[config.mk]
export PLATFORM = ihp-sg13g2
export DESIGN_NAME = phy_clk_sel_seq
export DESIGN_NICKNAME = d
export VERILOG_FILES = /design/src/rtl/phy_clk_sel_pkg.sv /design/src/rtl/phy_clk_sel_cnt.sv /design/src/rtl/phy_clk_sel_seq.sv
export SDC_FILE = /design/constraint.sdc
export NUM_CORES = 1
export LEC_CHECK = 0
export ABC_CLOCK_PERIOD_IN_PS = 2300
export BUFFER_PORTS_ARGS = -buffer_cell sg13g2_buf_4
export CAP_MARGIN = 20
export CORE_MARGIN = 18
export CORE_UTILIZATION = 23
export DETAILED_ROUTE_END_ITERATION = 10
export PLACE_DENSITY = 0.4
export SYNTH_ARGS = -nofsm -noshare
export SYNTH_HDL_FRONTEND = slang
export SYNTH_SLANG_ARGS = --single-unit
[constraint.sdc]
create_clock -name clk -period 2.3 [get_ports clk]
set_input_delay 0.69 -clock clk [delete_from_list [all_inputs] [get_ports clk]]
set_output_delay 0.69 -clock clk [all_outputs]
set_load 0.005 [all_outputs]
[src/rtl/phy_clk_sel_pkg.sv]
// Shared types and widths for the PHY clock-select sequencer.
// Latency: n/a (declarations only).
// Backpressure: n/a.
package phy_clk_sel_pkg;

    localparam int CNT_W = 8;   // sequencing down-counter width
    localparam int SEL_W = 2;   // clock-mux select width (4 sources)

    typedef enum logic [2:0] {
        ST_INIT     = 3'd0,
        ST_IDLE     = 3'd1,
        ST_GATE_OFF = 3'd2,
        ST_SWITCH   = 3'd3,
        ST_SETTLE   = 3'd4,
        ST_ACK      = 3'd5
    } state_e;

endpackage

[src/rtl/phy_clk_sel_cnt.sv]
// Loadable down-counter that saturates at zero; flags when the next count is zero.
// Latency: count registered; zero is combinational on the value being loaded into the register.
// Backpressure: none; load takes priority over decrement.
//
// Ports:
//   clk, reset      : clock and synchronous active-high reset (count <= RST_VAL)
//   load, load_val  : load a new count
//   dec             : decrement by one (holds at zero)
//   zero            : next count value is zero
module phy_clk_sel_cnt
    import phy_clk_sel_pkg::*;
#(
    parameter logic [CNT_W-1:0] RST_VAL = CNT_W'(1)
) (
    input  logic             clk,
    input  logic             reset,
    input  logic             load,
    input  logic [CNT_W-1:0] load_val,
    input  logic             dec,
    output logic             zero
);

    logic [CNT_W-1:0] cnt_q;
    logic [CNT_W-1:0] cnt_d;

    always_comb begin
        cnt_d = cnt_q;
        if (load) begin
            cnt_d = load_val;
        end else if (dec && (cnt_q != '0)) begin
            cnt_d = cnt_q - CNT_W'(1);
        end
    end

    // Flagging the next value lets the FSM leave a timed state on the same
    // edge the count reaches zero, so a load of N gives exactly N cycles.
    assign zero = (cnt_d == '0);

    always_ff @(posedge clk) begin
        if (reset) begin
            cnt_q <= RST_VAL;
        end else begin
            cnt_q <= cnt_d;
        end
    end

endmodule

[src/rtl/phy_clk_sel_seq.sv]
// Glitch-free clock-source switch sequencer: gate ICG off, move mux select, settle, re-enable.
// Latency: real switch sel moves GATE_OFF_CYC+1 and sel_ack fires GATE_OFF_CYC+SETTLE_CYC+2 cycles after sampling; no-op/reject acks 1 cycle after sampling.
// Backpressure: requester holds sel_req_vld until sel_ack; requests only sampled in IDLE, never in the cycle right after an ack.
//
// Ports:
//   clk, reset        : always-on reference clock, synchronous active-high reset
//   sel_req_vld/sel_req : level request and wanted source index
//   clk_ok            : per-source alive flags (already synchronised)
//   sel               : registered mux select
//   clk_gate_en       : registered ICG enable after the mux
//   sel_ack/sel_err   : one-cycle completion pulse / rejection-or-fault flag with it
//   busy              : high whenever the sequencer is not idle
module phy_clk_sel_seq
    import phy_clk_sel_pkg::*;
#(
    parameter int unsigned      GATE_OFF_CYC = 4,
    parameter int unsigned      SETTLE_CYC   = 8,
    parameter logic [SEL_W-1:0] DEFAULT_SEL  = 2'd0
) (
    input  logic             clk,
    input  logic             reset,
    input  logic             sel_req_vld,
    input  logic [SEL_W-1:0] sel_req,
    input  logic [3:0]       clk_ok,
    output logic [SEL_W-1:0] sel,
    output logic             clk_gate_en,
    output logic             sel_ack,
    output logic             sel_err,
    output logic             busy
);

    localparam logic [CNT_W-1:0] GATE_LD   = CNT_W'(GATE_OFF_CYC);
    localparam logic [CNT_W-1:0] SETTLE_LD = CNT_W'(SETTLE_CYC);

    state_e           state_q, state_d;
    logic [SEL_W-1:0] sel_q, sel_d;
    logic [SEL_W-1:0] tgt_q, tgt_d;
    logic             gate_q, gate_d;
    logic             ack_q, ack_d;
    logic             err_q, err_d;
    logic             busy_q, busy_d;
    logic             pend_err_q, pend_err_d;

    logic             cnt_load;
    logic [CNT_W-1:0] cnt_load_val;
    logic             cnt_dec;
    logic             cnt_zero;

    phy_clk_sel_cnt #(
        .RST_VAL (SETTLE_LD)
    ) u_cnt (
        .clk      (clk),
        .reset    (reset),
        .load     (cnt_load),
        .load_val (cnt_load_val),
        .dec      (cnt_dec),
        .zero     (cnt_zero)
    );

    always_comb begin
        state_d      = state_q;
        sel_d        = sel_q;
        tgt_d        = tgt_q;
        gate_d       = gate_q;
        ack_d        = 1'b0;
        err_d        = 1'b0;
        pend_err_d   = pend_err_q;
        cnt_load     = 1'b0;
        cnt_load_val = SETTLE_LD;
        cnt_dec      = 1'b0;

        unique case (state_q)
            ST_INIT: begin
                cnt_dec = 1'b1;
                if (cnt_zero) begin
                    state_d = ST_IDLE;
                    gate_d  = 1'b1;
                end
            end

            ST_IDLE: begin
                // ack_q high means this is the cycle straight after an ack;
                // the requester's still-high valid belongs to the old request.
                if (sel_req_vld && !ack_q) begin
                    if (!clk_ok[sel_req]) begin
                        state_d    = ST_ACK;
                        pend_err_d = 1'b1;
                    end else if (sel_req == sel_q) begin
                        state_d    = ST_ACK;
                        pend_err_d = 1'b0;
                    end else begin
                        state_d      = ST_GATE_OFF;
                        tgt_d        = sel_req;
                        gate_d       = 1'b0;
                        pend_err_d   = 1'b0;
                        cnt_load     = 1'b1;
                        cnt_load_val = GATE_LD;
                    end
                end
            end

            ST_GATE_OFF: begin
                cnt_dec = 1'b1;
                if (!clk_ok[tgt_q]) pend_err_d = 1'b1;
                if (cnt_zero) state_d = ST_SWITCH;
            end

            ST_SWITCH: begin
                // Gate is already off here, so moving the mux cannot glitch.
                sel_d        = tgt_q;
                cnt_load     = 1'b1;
                cnt_load_val = SETTLE_LD;
                state_d      = ST_SETTLE;
                if (!clk_ok[tgt_q]) pend_err_d = 1'b1;
            end

            ST_SETTLE: begin
                cnt_dec = 1'b1;
                if (!clk_ok[tgt_q]) pend_err_d = 1'b1;
                if (cnt_zero) begin
                    gate_d  = 1'b1;
                    state_d = ST_ACK;
                end
            end

            ST_ACK: begin
                ack_d   = 1'b1;
                err_d   = pend_err_q;
                state_d = ST_IDLE;
            end

            default: begin
                state_d = ST_INIT;
            end
        endcase

        busy_d = (state_d != ST_IDLE);
    end

    always_ff @(posedge clk) begin
        if (reset) begin
            state_q    <= ST_INIT;
            sel_q      <= DEFAULT_SEL;
            tgt_q      <= DEFAULT_SEL;
            gate_q     <= 1'b0;
            ack_q      <= 1'b0;
            err_q      <= 1'b0;
            busy_q     <= 1'b1;
            pend_err_q <= 1'b0;
        end else begin
            state_q    <= state_d;
            sel_q      <= sel_d;
            tgt_q      <= tgt_d;
            gate_q     <= gate_d;
            ack_q      <= ack_d;
            err_q      <= err_d;
            busy_q     <= busy_d;
            pend_err_q <= pend_err_d;
        end
    end

    assign sel         = sel_q;
    assign clk_gate_en = gate_q;
    assign sel_ack     = ack_q;
    assign sel_err     = err_q;
    assign busy        = busy_q;

endmodule

# Yosys cells after proc, flatten, opt, wreduce, memory -nomap -nowiden
# Cells that the tools add are included.
word_totals:
  reg_bits: 20
  latchBits: 0
  mem_bits_rw: 0
  mem_bits_ro: 0
  in_bits: 9
  output_inout_bits: 6
  elab_cells: 73
  memories: 0
op_classes:
  n_addsub: 1
  n_mul: 0
  n_div: 0
  magnitude_cmp: 2
  n_eq_ne: 12
  shift: 0
  muxes: 32
  bitwise: 2
  n_reduce_logical: 15
ops:
  columns: ["operator", "count"]
  rows:
  - ["3-bit 2-to-1 mux", 6]
  - ["3-bit one-hot mux with 6 select lines", 1]
  - ["4-bit 2-to-1 mux", 4]
  - ["8-bit 2-to-1 mux", 2]
  - ["1-bit 2-to-1 mux", 14]
  - ["8-bit logical NOT", 1]
  - ["2-bit inequality test (second input constant)", 4]
  - ["8-bit nonzero test", 1]
  - ["8-bit by 1-bit subtractor with 8-bit output (second input constant)", 1]
  - ["3-bit by 2-bit equality test with 1-bit output (second input constant)", 2]
  - ["3-bit equality test (second input constant)", 2]
  - ["2-bit by 3-bit < comparator with 1-bit output (second input constant)", 2]
  - ["1-bit one-hot mux with 2 select lines", 3]
  - ["3-bit OR reduction", 2]
  - ["5-bit AND reduction", 1]
  - ["1-bit binary-select mux with 2-bit select", 2]
  - ["4-bit AND reduction", 1]
  - ["2-bit nonzero test", 2]
  - ["2-bit OR reduction", 2]
  - ["3-bit by 1-bit equality test with 1-bit output (second input constant)", 1]
  - ["3-bit logical NOT", 1]
  - ["3-bit by 1-bit inequality test with 1-bit output (second input constant)", 1]
  - ["3-bit AND reduction", 1]
  - ["2-bit equality test", 1]
  - ["4 further kinds", 6]

# Longest topological paths before layout
# Gate-level depths: netlist of the first run.
logic_depth:
  word_depth: 10
  mapped_depth: 7
  ltp_nobuf: 5

# Cells and area by module
# From an unflattened synthesis of the first run, not the netlist that was laid out.
unflattened:
  cells_unflattened: 143
  area_unflattened_um2: 2235.3
modules_own_cells:
  columns: ["module", "n_inst", "cells_per_inst", "area_per_inst_um2"]
  rows:
  - ["phy_clk_sel_seq", 1, 70, 1197.5]
  - ["phy_clk_sel_cnt", 1, 73, 1037.8]

# Worst setup path before layout of the first run
# No wires, ideal clock.
synth_path:
  path_type: "input to register"
  startpoint: "input port sel_req[1]"
  endpoint: "register tgt_q[0]"
  setup_ns: 0.117
  arrival_time_ns: 1.355
  t_required_ns: 2.183
  setup_slack_ns: 0.828
  stages: 5
  n_path_buf: 0
  cell_sequence: "xnor2_1 a21oi_1 nand3_1 mux2_1 and2_1"
synth_via:
  elab_chain_len: 3
  word_cells_on_any_way: 5
  cone_classes: "1 x eq/ne; 2 x mux; 1 x bitwise; 1 x reduce/logical"
synth_lines:
  columns: ["item", "line_no", "text"]
  rows:
  - ["start, declared", "phy_clk_sel_seq.sv:23", "input logic [SEL_W-1:0] sel_req,"]
  - ["1-bit binary-select mux with 2-bit select / 2-bit equality test (equally long branches)", "phy_clk_sel_seq.sv:85, phy_clk_sel_seq.sv:88", null]
  - ["1-bit 2-to-1 mux (not written as such) / 1-bit NOT (equally long branches)", null, null]
  - ["4-bit AND reduction (no line) *", null, null]
  - ["end signal, assigned", "phy_clk_sel_seq.sv:153", "tgt_q <= tgt_d;"]
  - ["end, declared", "phy_clk_sel_seq.sv:37", "logic [SEL_W-1:0] tgt_q, tgt_d;"]
# Every way passes the cells marked *; elsewhere a longest branch is shown, timed or not. The select of a mux whose other input is x is not followed.
# A chain may end at the register's enable or synchronous reset.

# Final worst setup path of the first run
layout_path:
  startpoint: "input port sel_req_vld"
  endpoint: "register tgt_q[0]"
layout_via:
  elab_chain_len: 2
layout_lines:
  columns: ["item", "line_no", "text"]
  rows:
  - ["start, declared", "phy_clk_sel_seq.sv:22", "input logic sel_req_vld,"]
  - ["1-bit logical AND", "phy_clk_sel_seq.sv:84", "if (sel_req_vld && !ack_q) begin"]
  - ["4-bit AND reduction (no line)", null, null]
# Every way passes these cells.

==> results of run 1 <==
layout make-up:
cell class,instances,area (um2)
tie,20,145
multi-input combinational,85,940
sequential,20,980
clock buffer,5,72.6
inverter,4,21.8
timing repair buffer,17,225
fill,578,6020
path summary, 6_finish.rpt:
kind / to / cells past startpoint
setup reg to reg: busy / 5
setup / recovery: tgt_q[0] / 6
hold reg to reg: clk_gate_en / 2
hold / removal: clk_gate_en / 2
registers in the layout, summed over array words and instances, names as in the netlist, 2 cells and up:
register / flops
sel: 2
state_q: 3
tgt_q: 2
u_cnt.cnt_q: 8
synthesized netlist by cell type, types with 2 or more instances:
cell       n
a21o_1     2
a21oi_1   12
a221oi_1   2
and2_1     9
buf_1      3
buf_2      2
dfrbpq_1  20
inv_1      4
mux2_1     4
mux4_1     2
nand2_1    3
nand2b_1   3
nand3_1    5
nand3b_1   2
nor2_1    13
nor2b_1    2
nor3_1     6
nor4_2     2
o21ai_1    6
or3_2      2
xnor2_1    4
power by group:
part / total (W) / switching [W] / internal, W
Sequential: 0.000576 / 0.0000316 / 0.000544
Clock: 0.000155 / 0.0000749 / 0.0000799
Combinational: 0.000233 / 0.000117 / 0.000116
Total: 0.000964 / 0.000223 / 0.000740
tightest hold or removal path: stages, from the launching register on:
cell and delay [ps]:
dfrbpq_1 180, a21oi_1 40, nor3_1 30
through the flow:
step                hold WS, ps  cell area [um2]   util  total power, W
finish                      289             2380  0.284        0.000964
global route                312             2380  0.284         0.00102
CTS                         292             2380  0.284        0.000970
detailed placement          280             2310  0.275        0.000811
global placement            285             2310  0.275        0.000816
floorplan                   255             2130      -        0.000752
metal layers:
layer / routed length (um) / GRT usage / up-vias
Metal1: - / - / 472
Metal3: 1680 / 0.0579 / 11
Metal2: 1750 / 0.0709 / 406
Metal4: 48 / 0 / 0
Metal5: 0 / 0 / -
logic make-up after synthesis:
family | Yosys count | synth area share
compound gates | 22 | 0.109
xor+xnor | 5 | 0.0365
buf+inv | 9 | 0.0310
flops | 20 | 0.493
mux | 6 | 0.0748
other cells | 1 | 0.00365
simple gates | 52 | 0.252
==> results.py, run 1 <==
metrics = {
    "yosys": {
        "synth_area_leaders": "dfrbpq_1 (49%), a21oi_1 (5.5%), nor2_1 (4.7%)",
        "synth_top_area_share": 0.493,
        "ys_ff_latch": 20,
        "syn_avg_cell_area_um2": 17.3,
        "netlist_instances": 115,
        "netlist_area_um2": 1990,
        "synth_cell_types": 28,
        "yosysSeqAreaShare": 0.493,
        "ys.flop_type": "dfrbpq_1",
        "yosysWarnings": 1,
        "yosysTopAreaCell": "dfrbpq_1",
    },
    "die": {
        "io_pins": 15,
        "n_tap_cell": 0,
        "die-area_um2": 16600,
        "initial_core_util": 0.237,
        "fp.dieH_um": 129,
        "die_w_um": 129,
        "core_um2": 8400,
        "rows": 24,
    },
    "global_route": {
        "grt_max_degree": 9,
        "antenna_found_initial": 0,
        "grt_pass1_wl_mm": 5.68,
        "grt_pass1_vias": 992,
        "overflow": 0,
        "gr-usage-all-layers": 0.0319,
    },
    "drt": {
        "routed_wl_mm": 3.48,
        "drt_iter0_drc": 52,
        "drc": 0,
        "vias": 889,
        "vias_per_cell": 5.89,
        "first_pass_iters": 4,
        "ant_nets": 0,
        "wl_per_cell_um": 23.0,
    },
    "cts": {
        "numCtsBuffers": 5,
        "cts.clk_slew.worst_paths_ps": 40,
        "h-tree-depth": 2,
        "numClockSinks": 20,
        "root_buffer": "buf_4",
        "cts_resized": 0,
        "cts_max_path_buffers": 2,
        "cts_tree": "built",
        "postCtsSetupBuffers": 0,
        "clkLatencyLatePin_ps": 190,
        "postCtsHoldBufs": 0,
    },
    "status": {
        "status": "complete, no violations",
    },
    "setup_path": {
        "timing.rr.start": "u_cnt.cnt_q[0]",
        "path_cells": "buf_4, nand2b_1, a21oi_1, nand3_1, mux2_1, and2_1",
        "ff2ff_setup_slack_ps": 980,
        "worstPathArrival_ps": 1660,
        "crit_path_start": "sel_req_vld",
        "cp.buffers_inverters": 1,
        "crit_fanout": 5,
        "crit_family": "simple AND/OR/NAND/NOR gates",
        "cp_slowest_stage_delay_ps": 340,
        "path_class": "input port to flop",
        "worstPathRequired_ps": 2370,
        "crit_slowest_cell": "nand3_1",
        "startpoint_type": "input port",
        "end_kind": "flop",
    },
    "place": {
        "dp_cells": 146,
        "dp_hpwl_mm": 2.71,
        "preCtsSetupSlack_ps": 532,
        "portBuffers": 14,
        "gp_congestion": 0.500,
    },
    "hold_path": {
        "worstHoldStart": "clk_gate_en",
        "hold_path_class": "flop to flop",
    },
    "final_layout": {
        "syn_to_final_growth_pct": 19.9,
        "final_cells": 151,
        "drive_above_1_share": 0.166,
        "nets": 162,
        "layout_common_cells": "dfrbpq_1 (20), tiehi (20), buf_4 (19)",
        "antenna_cells": 0,
    },
    "sta": {
        "rsz0062_at_grt": "false",
        "hold_viol": 0,
        "max_clock_freq_mhz": 628,
        "finalMaxSlewViolations": 0,
        "drv_fanout": 0,
        "finalSetupViolCount": 0,
        "period_needed_ps": 1590,
        "max_slew_margin": 0.862,
        "fin_crit_sh": 0.692,
        "worst_pin_slew_ps": 347,
        "finClkSkew_ps": 4.68,
        "tns_ps": 0,
        "worst_slack_ps": 707,
    },
    "pwr": {
        "peakVddDrop_mv": 2.32,
        "power.density_nw_per_um2": 404,
        "leakage_nw": 383,
    },
    "job": {
        "maxCapViolCount": 0,
    },
}
Note: power is estimated with default switching activity, not from simulation.
==> run 2, diff against run 1 <==
- ABC_CLOCK_PERIOD_IN_PS: 2300 -> 1600
- clock period: 2.3 -> 1.6 ns (I/O delays scaled with it)
==> results.py, run 2 (synthesized netlist as in run 1, its figures left out) <==
metrics = {
    "status": {
        "status": "complete, no violations",
    },
    "global_route": {
        "grt_pass1_vias": 931,
        "antenna_found_initial": 0,
        "grt_pass1_wl_mm": 5.50,
        "gr-usage-all-layers": 0.0311,
        "grt_max_degree": 9,
        "overflow": 0,
    },
    "drt": {
        "routed_wl_mm": 3.36,
        "drt_iter0_drc": 44,
        "wl_per_cell_um": 22.1,
        "vias_per_cell": 5.70,
        "vias": 866,
        "drc": 0,
        "first_pass_iters": 4,
        "ant_nets": 0,
    },
    "pwr": {
        "leakage_nw": 383,
        "switching_share": 0.232,
        "p_int_w": 0.00106,
        "clkPwrFrac": 0.163,
        "peakVddDrop_mv": 3.95,
        "power.density_nw_per_um2": 580,
        "p_comb_frac": 0.237,
        "p_switching_w": 0.000322,
        "pwr-share-seq": 0.600,
    },
    "final_layout": {
        "finalInstanceArea_um2": 2390,
        "top_register": "u_cnt.cnt_q",
        "antenna_cells": 0,
        "nets": 163,
        "nFillCells": 580,
        "largestRegisters": "u_cnt.cnt_q: 8 flops, state_q: 3 flops",
        "layout_common_cells": "dfrbpq_1 (20), tiehi (20), buf_4 (19)",
        "drive_above_1_share": 0.164,
        "seqCellArea_um2": 980,
        "final_cells": 152,
        "largest_reg_flops": 8,
        "multiInputGateArea_um2": 940,
        "syn_to_final_growth_pct": 20.3,
    },
    "sta": {
        "finalSetupViolCount": 0,
        "hold_viol": 0,
        "drv_fanout": 0,
        "tns_ps": 0,
        "finalMaxSlewViolations": 0,
        "fin_crit_sh": 0.817,
        "worst_pin_slew_ps": 341,
        "max_clock_freq_mhz": 765,
        "max_slew_margin": 0.864,
        "rsz0062_at_grt": "false",
        "finClkSkew_ps": 5.11,
        "period_needed_ps": 1310,
    },
    "place": {
        "place_area_um2": 2320,
        "dp_cells": 147,
        "portBuffers": 14,
        "gp_congestion": 0.498,
        "dp_hpwl_mm": 2.61,
    },
    "die": {
        "n_tap_cell": 0,
        "die-area_um2": 16600,
        "io_pins": 15,
        "rows": 24,
        "die_w_um": 129,
        "initial_core_util": 0.237,
        "core_um2": 8400,
        "fp.dieH_um": 129,
    },
    "setup_path": {
        "crit_fanout": 5,
        "worstPathRequired_ps": 1680,
        "worstPathArrival_ps": 1380,
        "path_class": "flop to flop",
        "end_kind": "flop",
        "r2r.worst_path.cells": 5,
        "startpoint_type": "flop",
    },
    "cts": {
        "cts_tree": "built",
        "postCtsHoldBufs": 0,
        "numClockSinks": 20,
        "root_buffer": "buf_4",
        "h-tree-depth": 2,
        "clkLatencyLatePin_ps": 190,
        "cts.clk_slew.worst_paths_ps": 40,
        "cts_max_path_buffers": 2,
        "cts_resized": 0,
        "postCtsSetupBuffers": 0,
        "numCtsBuffers": 5,
    },
    "job": {
        "maxCapViolCount": 0,
    },
    "hold_path": {
        "hold_path_class": "flop to flop",
        "hold_depth": 2,
    },
}
## run 2: critical path, cell delays in order (launching register included)
cell      delay, ps
dfrbpq_1        220
nor4_2          210
nand3_1         200
a221oi_1        300
nand4_1         170
and2_1           90
## run 2: power by group through the flow
stage	sequential [W]	combinational, W	clock (W)
after detailed placement	0.000840	0.000326	0
final	0.000832	0.000329	0.000226
after floorplan	0.000820	0.000261	0
after global routing	0.000843	0.000371	0.000262
after CTS	0.000832	0.000328	0.000238
after global placement	0.000841	0.000334	0
## run 2: layer usage
metal / vias up / global-route usage / wire length (um) / share of wire
Metal4: 0 / 0 / 60 / 0.018
Metal5: - / 0 / 0 / 0
Metal1: 473 / - / - / -
Metal3: 13 / 0.0561 / 1690 / 0.50
Metal2: 380 / 0.0695 / 1600 / 0.48
## run 2: final timing paths
| check | slack, ps | end | startpoint |
|---|---|---|---|
| setup / recovery | 290 | busy | u_cnt.cnt_q[0] |
| hold / removal | 290 | clk_gate_en | clk_gate_en |
| setup reg to reg | 290 | busy | u_cnt.cnt_q[0] |
| hold reg to reg | 290 | clk_gate_en | clk_gate_en |
## run 2: area by class of cell
| type | instances | area share |
|---|---|---|
| flip-flops and latches | 20 | 0.410 |
| multi-input cells | 85 | 0.393 |
| repair buffers | 18 | 0.0971 |
| tie cells | 20 | 0.0607 |
| clock buffers | 5 | 0.0303 |
| inverters | 4 | 0.00910 |
## run 2: stage by stage
stage                     total power (W)  utilization  setup WS (ps)  hold slack, ps
after floorplan                   0.00108            -            338             255
after global placement            0.00117        0.276            114             286
after detailed placement          0.00117        0.276            103             285
after CTS                         0.00140        0.285            298             297
after global routing              0.00148        0.285            149             321
final                             0.00139        0.285            293             291
==> run 3, diff against run 2 <==
- ABC_AREA: default -> 1
- ABC_CLOCK_PERIOD_IN_PS: 1600 -> 1050
- PLACE_DENSITY: 0.4 -> 0.42
- clock period: 1.6 -> 1.05 ns (I/O delays scaled with it)
==> results.py, run 3 <==
metrics = {
    "cts": {
        "cts_max_path_buffers": 2,
        "numClockSinks": 20,
        "cts_tree": "built",
        "root_buffer": "buf_4",
        "postCtsHoldBufs": 0,
        "numCtsBuffers": 5,
        "cts.clk_slew.worst_paths_ps": 40,
        "clkLatencyLatePin_ps": 190,
        "h-tree-depth": 2,
    },
    "sta": {
        "rsz0062_at_grt": "true",
        "max_clock_freq_mhz": 764,
        "finalMaxSlewViolations": 0,
        "worst_pin_slew_ps": 152,
        "hold_viol": 0,
        "tns_ps": -942,
        "period_needed_ps": 1310,
        "finalSetupViolCount": 6,
        "finClkSkew_ps": 2.52,
        "fin_crit_sh": 1.25,
        "drv_fanout": 0,
        "max_slew_margin": 0.939,
        "worst_slack_ps": -259,
    },
    "global_route": {
        "antenna_found_initial": 0,
        "overflow": 0,
        "grt_pass1_vias": 1250,
        "grt_max_degree": 7,
        "grt_pass1_wl_mm": 7.06,
        "gr-usage-all-layers": 0.0368,
    },
    "yosys": {
        "synth_cell_types": 26,
        "ys.flop_type": "dfrbpq_1",
        "ys_ff_latch": 20,
        "yosysSeqAreaShare": 0.474,
        "synthTopCellsByCount": "nand2_1 (24), dfrbpq_1 (20), a21oi_1 (17)",
        "syn_avg_cell_area_um2": 14.5,
        "yosysWarnings": 1,
        "netlist_instances": 143,
        "synth_most_common_cell": "nand2_1",
        "synth_area_leaders": "dfrbpq_1 (47%), nand2_1 (8.4%), a21oi_1 (7.5%)",
        "synth_top_area_share": 0.474,
        "netlist_area_um2": 2070,
        "yosysTopAreaCell": "dfrbpq_1",
    },
    "die": {
        "core_um2": 8530,
        "io_pins": 15,
        "die_w_um": 131,
        "rows": 24,
        "fp.dieH_um": 131,
        "n_tap_cell": 0,
        "initial_core_util": 0.242,
        "die-area_um2": 17100,
    },
    "final_layout": {
        "largest_reg_flops": 8,
        "layout_common_cells": "buf_1 (60), tiehi (20), buf_4 (20)",
        "nets": 258,
        "top_register": "u_cnt.cnt_q",
        "mostFrequentLayoutCell": "buf_1",
        "largestRegisters": "u_cnt.cnt_q: 8 flops, state_q: 3 flops",
        "syn_to_final_growth_pct": 48.6,
        "drive_above_1_share": 0.287,
        "antenna_cells": 0,
        "fin_util": 0.360,
    },
    "drt": {
        "first_pass_iters": 4,
        "routed_wl_mm": 4.37,
        "vias": 1158,
        "wl_per_cell_um": 17.7,
        "drt-metal2-wl_mm": 2.47,
        "drc": 0,
        "vias_per_cell": 4.69,
        "wl_metal4_um": 24,
        "drt_iter0_drc": 49,
        "ant_nets": 0,
        "wl_metal3_mm": 1.88,
    },
    "setup_path": {
        "worstPathRequired_ps": 1110,
        "path_class": "flop to flop",
        "worstPathArrival_ps": 1370,
        "end_kind": "flop",
        "timing.rr.start": "u_cnt.cnt_q[5]",
        "crit_path_start": "u_cnt.cnt_q[5]",
        "crit_fanout": 3,
        "startpoint_type": "flop",
        "r2r.worst_path.cells": 11,
    },
    "pwr": {
        "leakage_nw": 352,
        "power.density_nw_per_um2": 830,
        "peakVddDrop_mv": 9.38,
    },
    "hold_path": {
        "worstHoldStart": "reset",
        "hold_depth": 2,
        "hold_path_class": "input port to flop",
    },
    "job": {
        "maxCapViolCount": 0,
    },
    "place": {
        "dp_hpwl_mm": 3.53,
        "gp_congestion": 0.489,
        "portBuffers": 14,
    },
    "status": {
        "status": "finished with violations",
        "failed_checks": "setup timing",
    },
}
-- run 3: changes by cell type in the layout (fill, tap and decap cells not counted), moves of 6 or more --
cell	before	now
nand2_2	0	17
buf_2	0	6
nor2_2	0	12
nand2_1	3	14
buf_1	4	60
nor2_1	13	3
inv_1	4	12
and2_1	9	2
-- run 3: path summary, 6_finish.rpt --
check                         to  slack (ps)
setup / recovery     clk_gate_en        -260
hold / removal    u_cnt.cnt_q[6]         280
setup reg to reg     clk_gate_en        -260
hold reg to reg          sel_err         280
-- run 3: routing by layer --
layer   GRT usage  part of all wire
Metal2     0.0928              0.56
Metal3     0.0587              0.43
Metal4          0            0.0055
Metal5          0                 0
-- run 3: cells by family (layout without fill, tap and decap cells) --
family | after synthesis | after routing | share of synthesized area
other cells | 1 | 20 | 0.00351
xor+xnor | 4 | 4 | 0.0281
simple gates | 71 | 71 | 0.308
compound gates | 29 | 29 | 0.130
buf+inv | 18 | 103 | 0.0562
flops | 20 | 20 | 0.474
-- run 3: layout make-up --
type | count | area [um2]
Tie cell | 20 | 145
Clock buffer | 5 | 72.6
Timing Repair Buffer | 81 | 708
Inverter | 17 | 116
Sequential cell | 20 | 987
Fill cell | 586 | 5460
Multi-Input combinational cell | 104 | 1040
-- run 3: critical path, stage by stage (launching register included) --
cell	delay [ps]
dfrbpq_2	190
nor2_2	70
nand2_2	80
nand3_1	80
buf_1	80
buf_1	60
buf_1	70
nand2_2	70
nor4_2	170
buf_1	100
nand3_1	100
a21oi_1	90
-- run 3: repair_timing --
item                                    in CTS  in global routing
endpoints found under the setup margin       6                 14
gates resized for setup                     10                 12
cloned                                       0                  0
setup buffers                               11                  4
pin swaps                                    9                  8
-- run 3: through the flow --
| step | hold slack, ps | setup WS [ps] | std cells | power (W) | area (um2) |
|---|---|---|---|---|---|
| 6_report | 279 | -259 | 247 | 0.00255 | 3070 |
| 5_1_grt | 273 | -392 | 247 | 0.00272 | 3070 |
| 4_1_cts | 275 | -257 | 244 | 0.00251 | 3020 |
| 3_5_place_dp | 269 | -404 | 232 | 0.00210 | 2850 |
| 3_3_place_gp | 268 | -356 | 232 | 0.00209 | 2850 |
| 2_1_floorplan | 260 | -190 | 162 | 0.00174 | 2230 |
-- run 3: power by group --
part	internal [W]	switching, W	total (W)
registers	0.00123	0.0000567	0.00129
clock network	0.000175	0.000172	0.000347
logic	0.000435	0.000481	0.000916
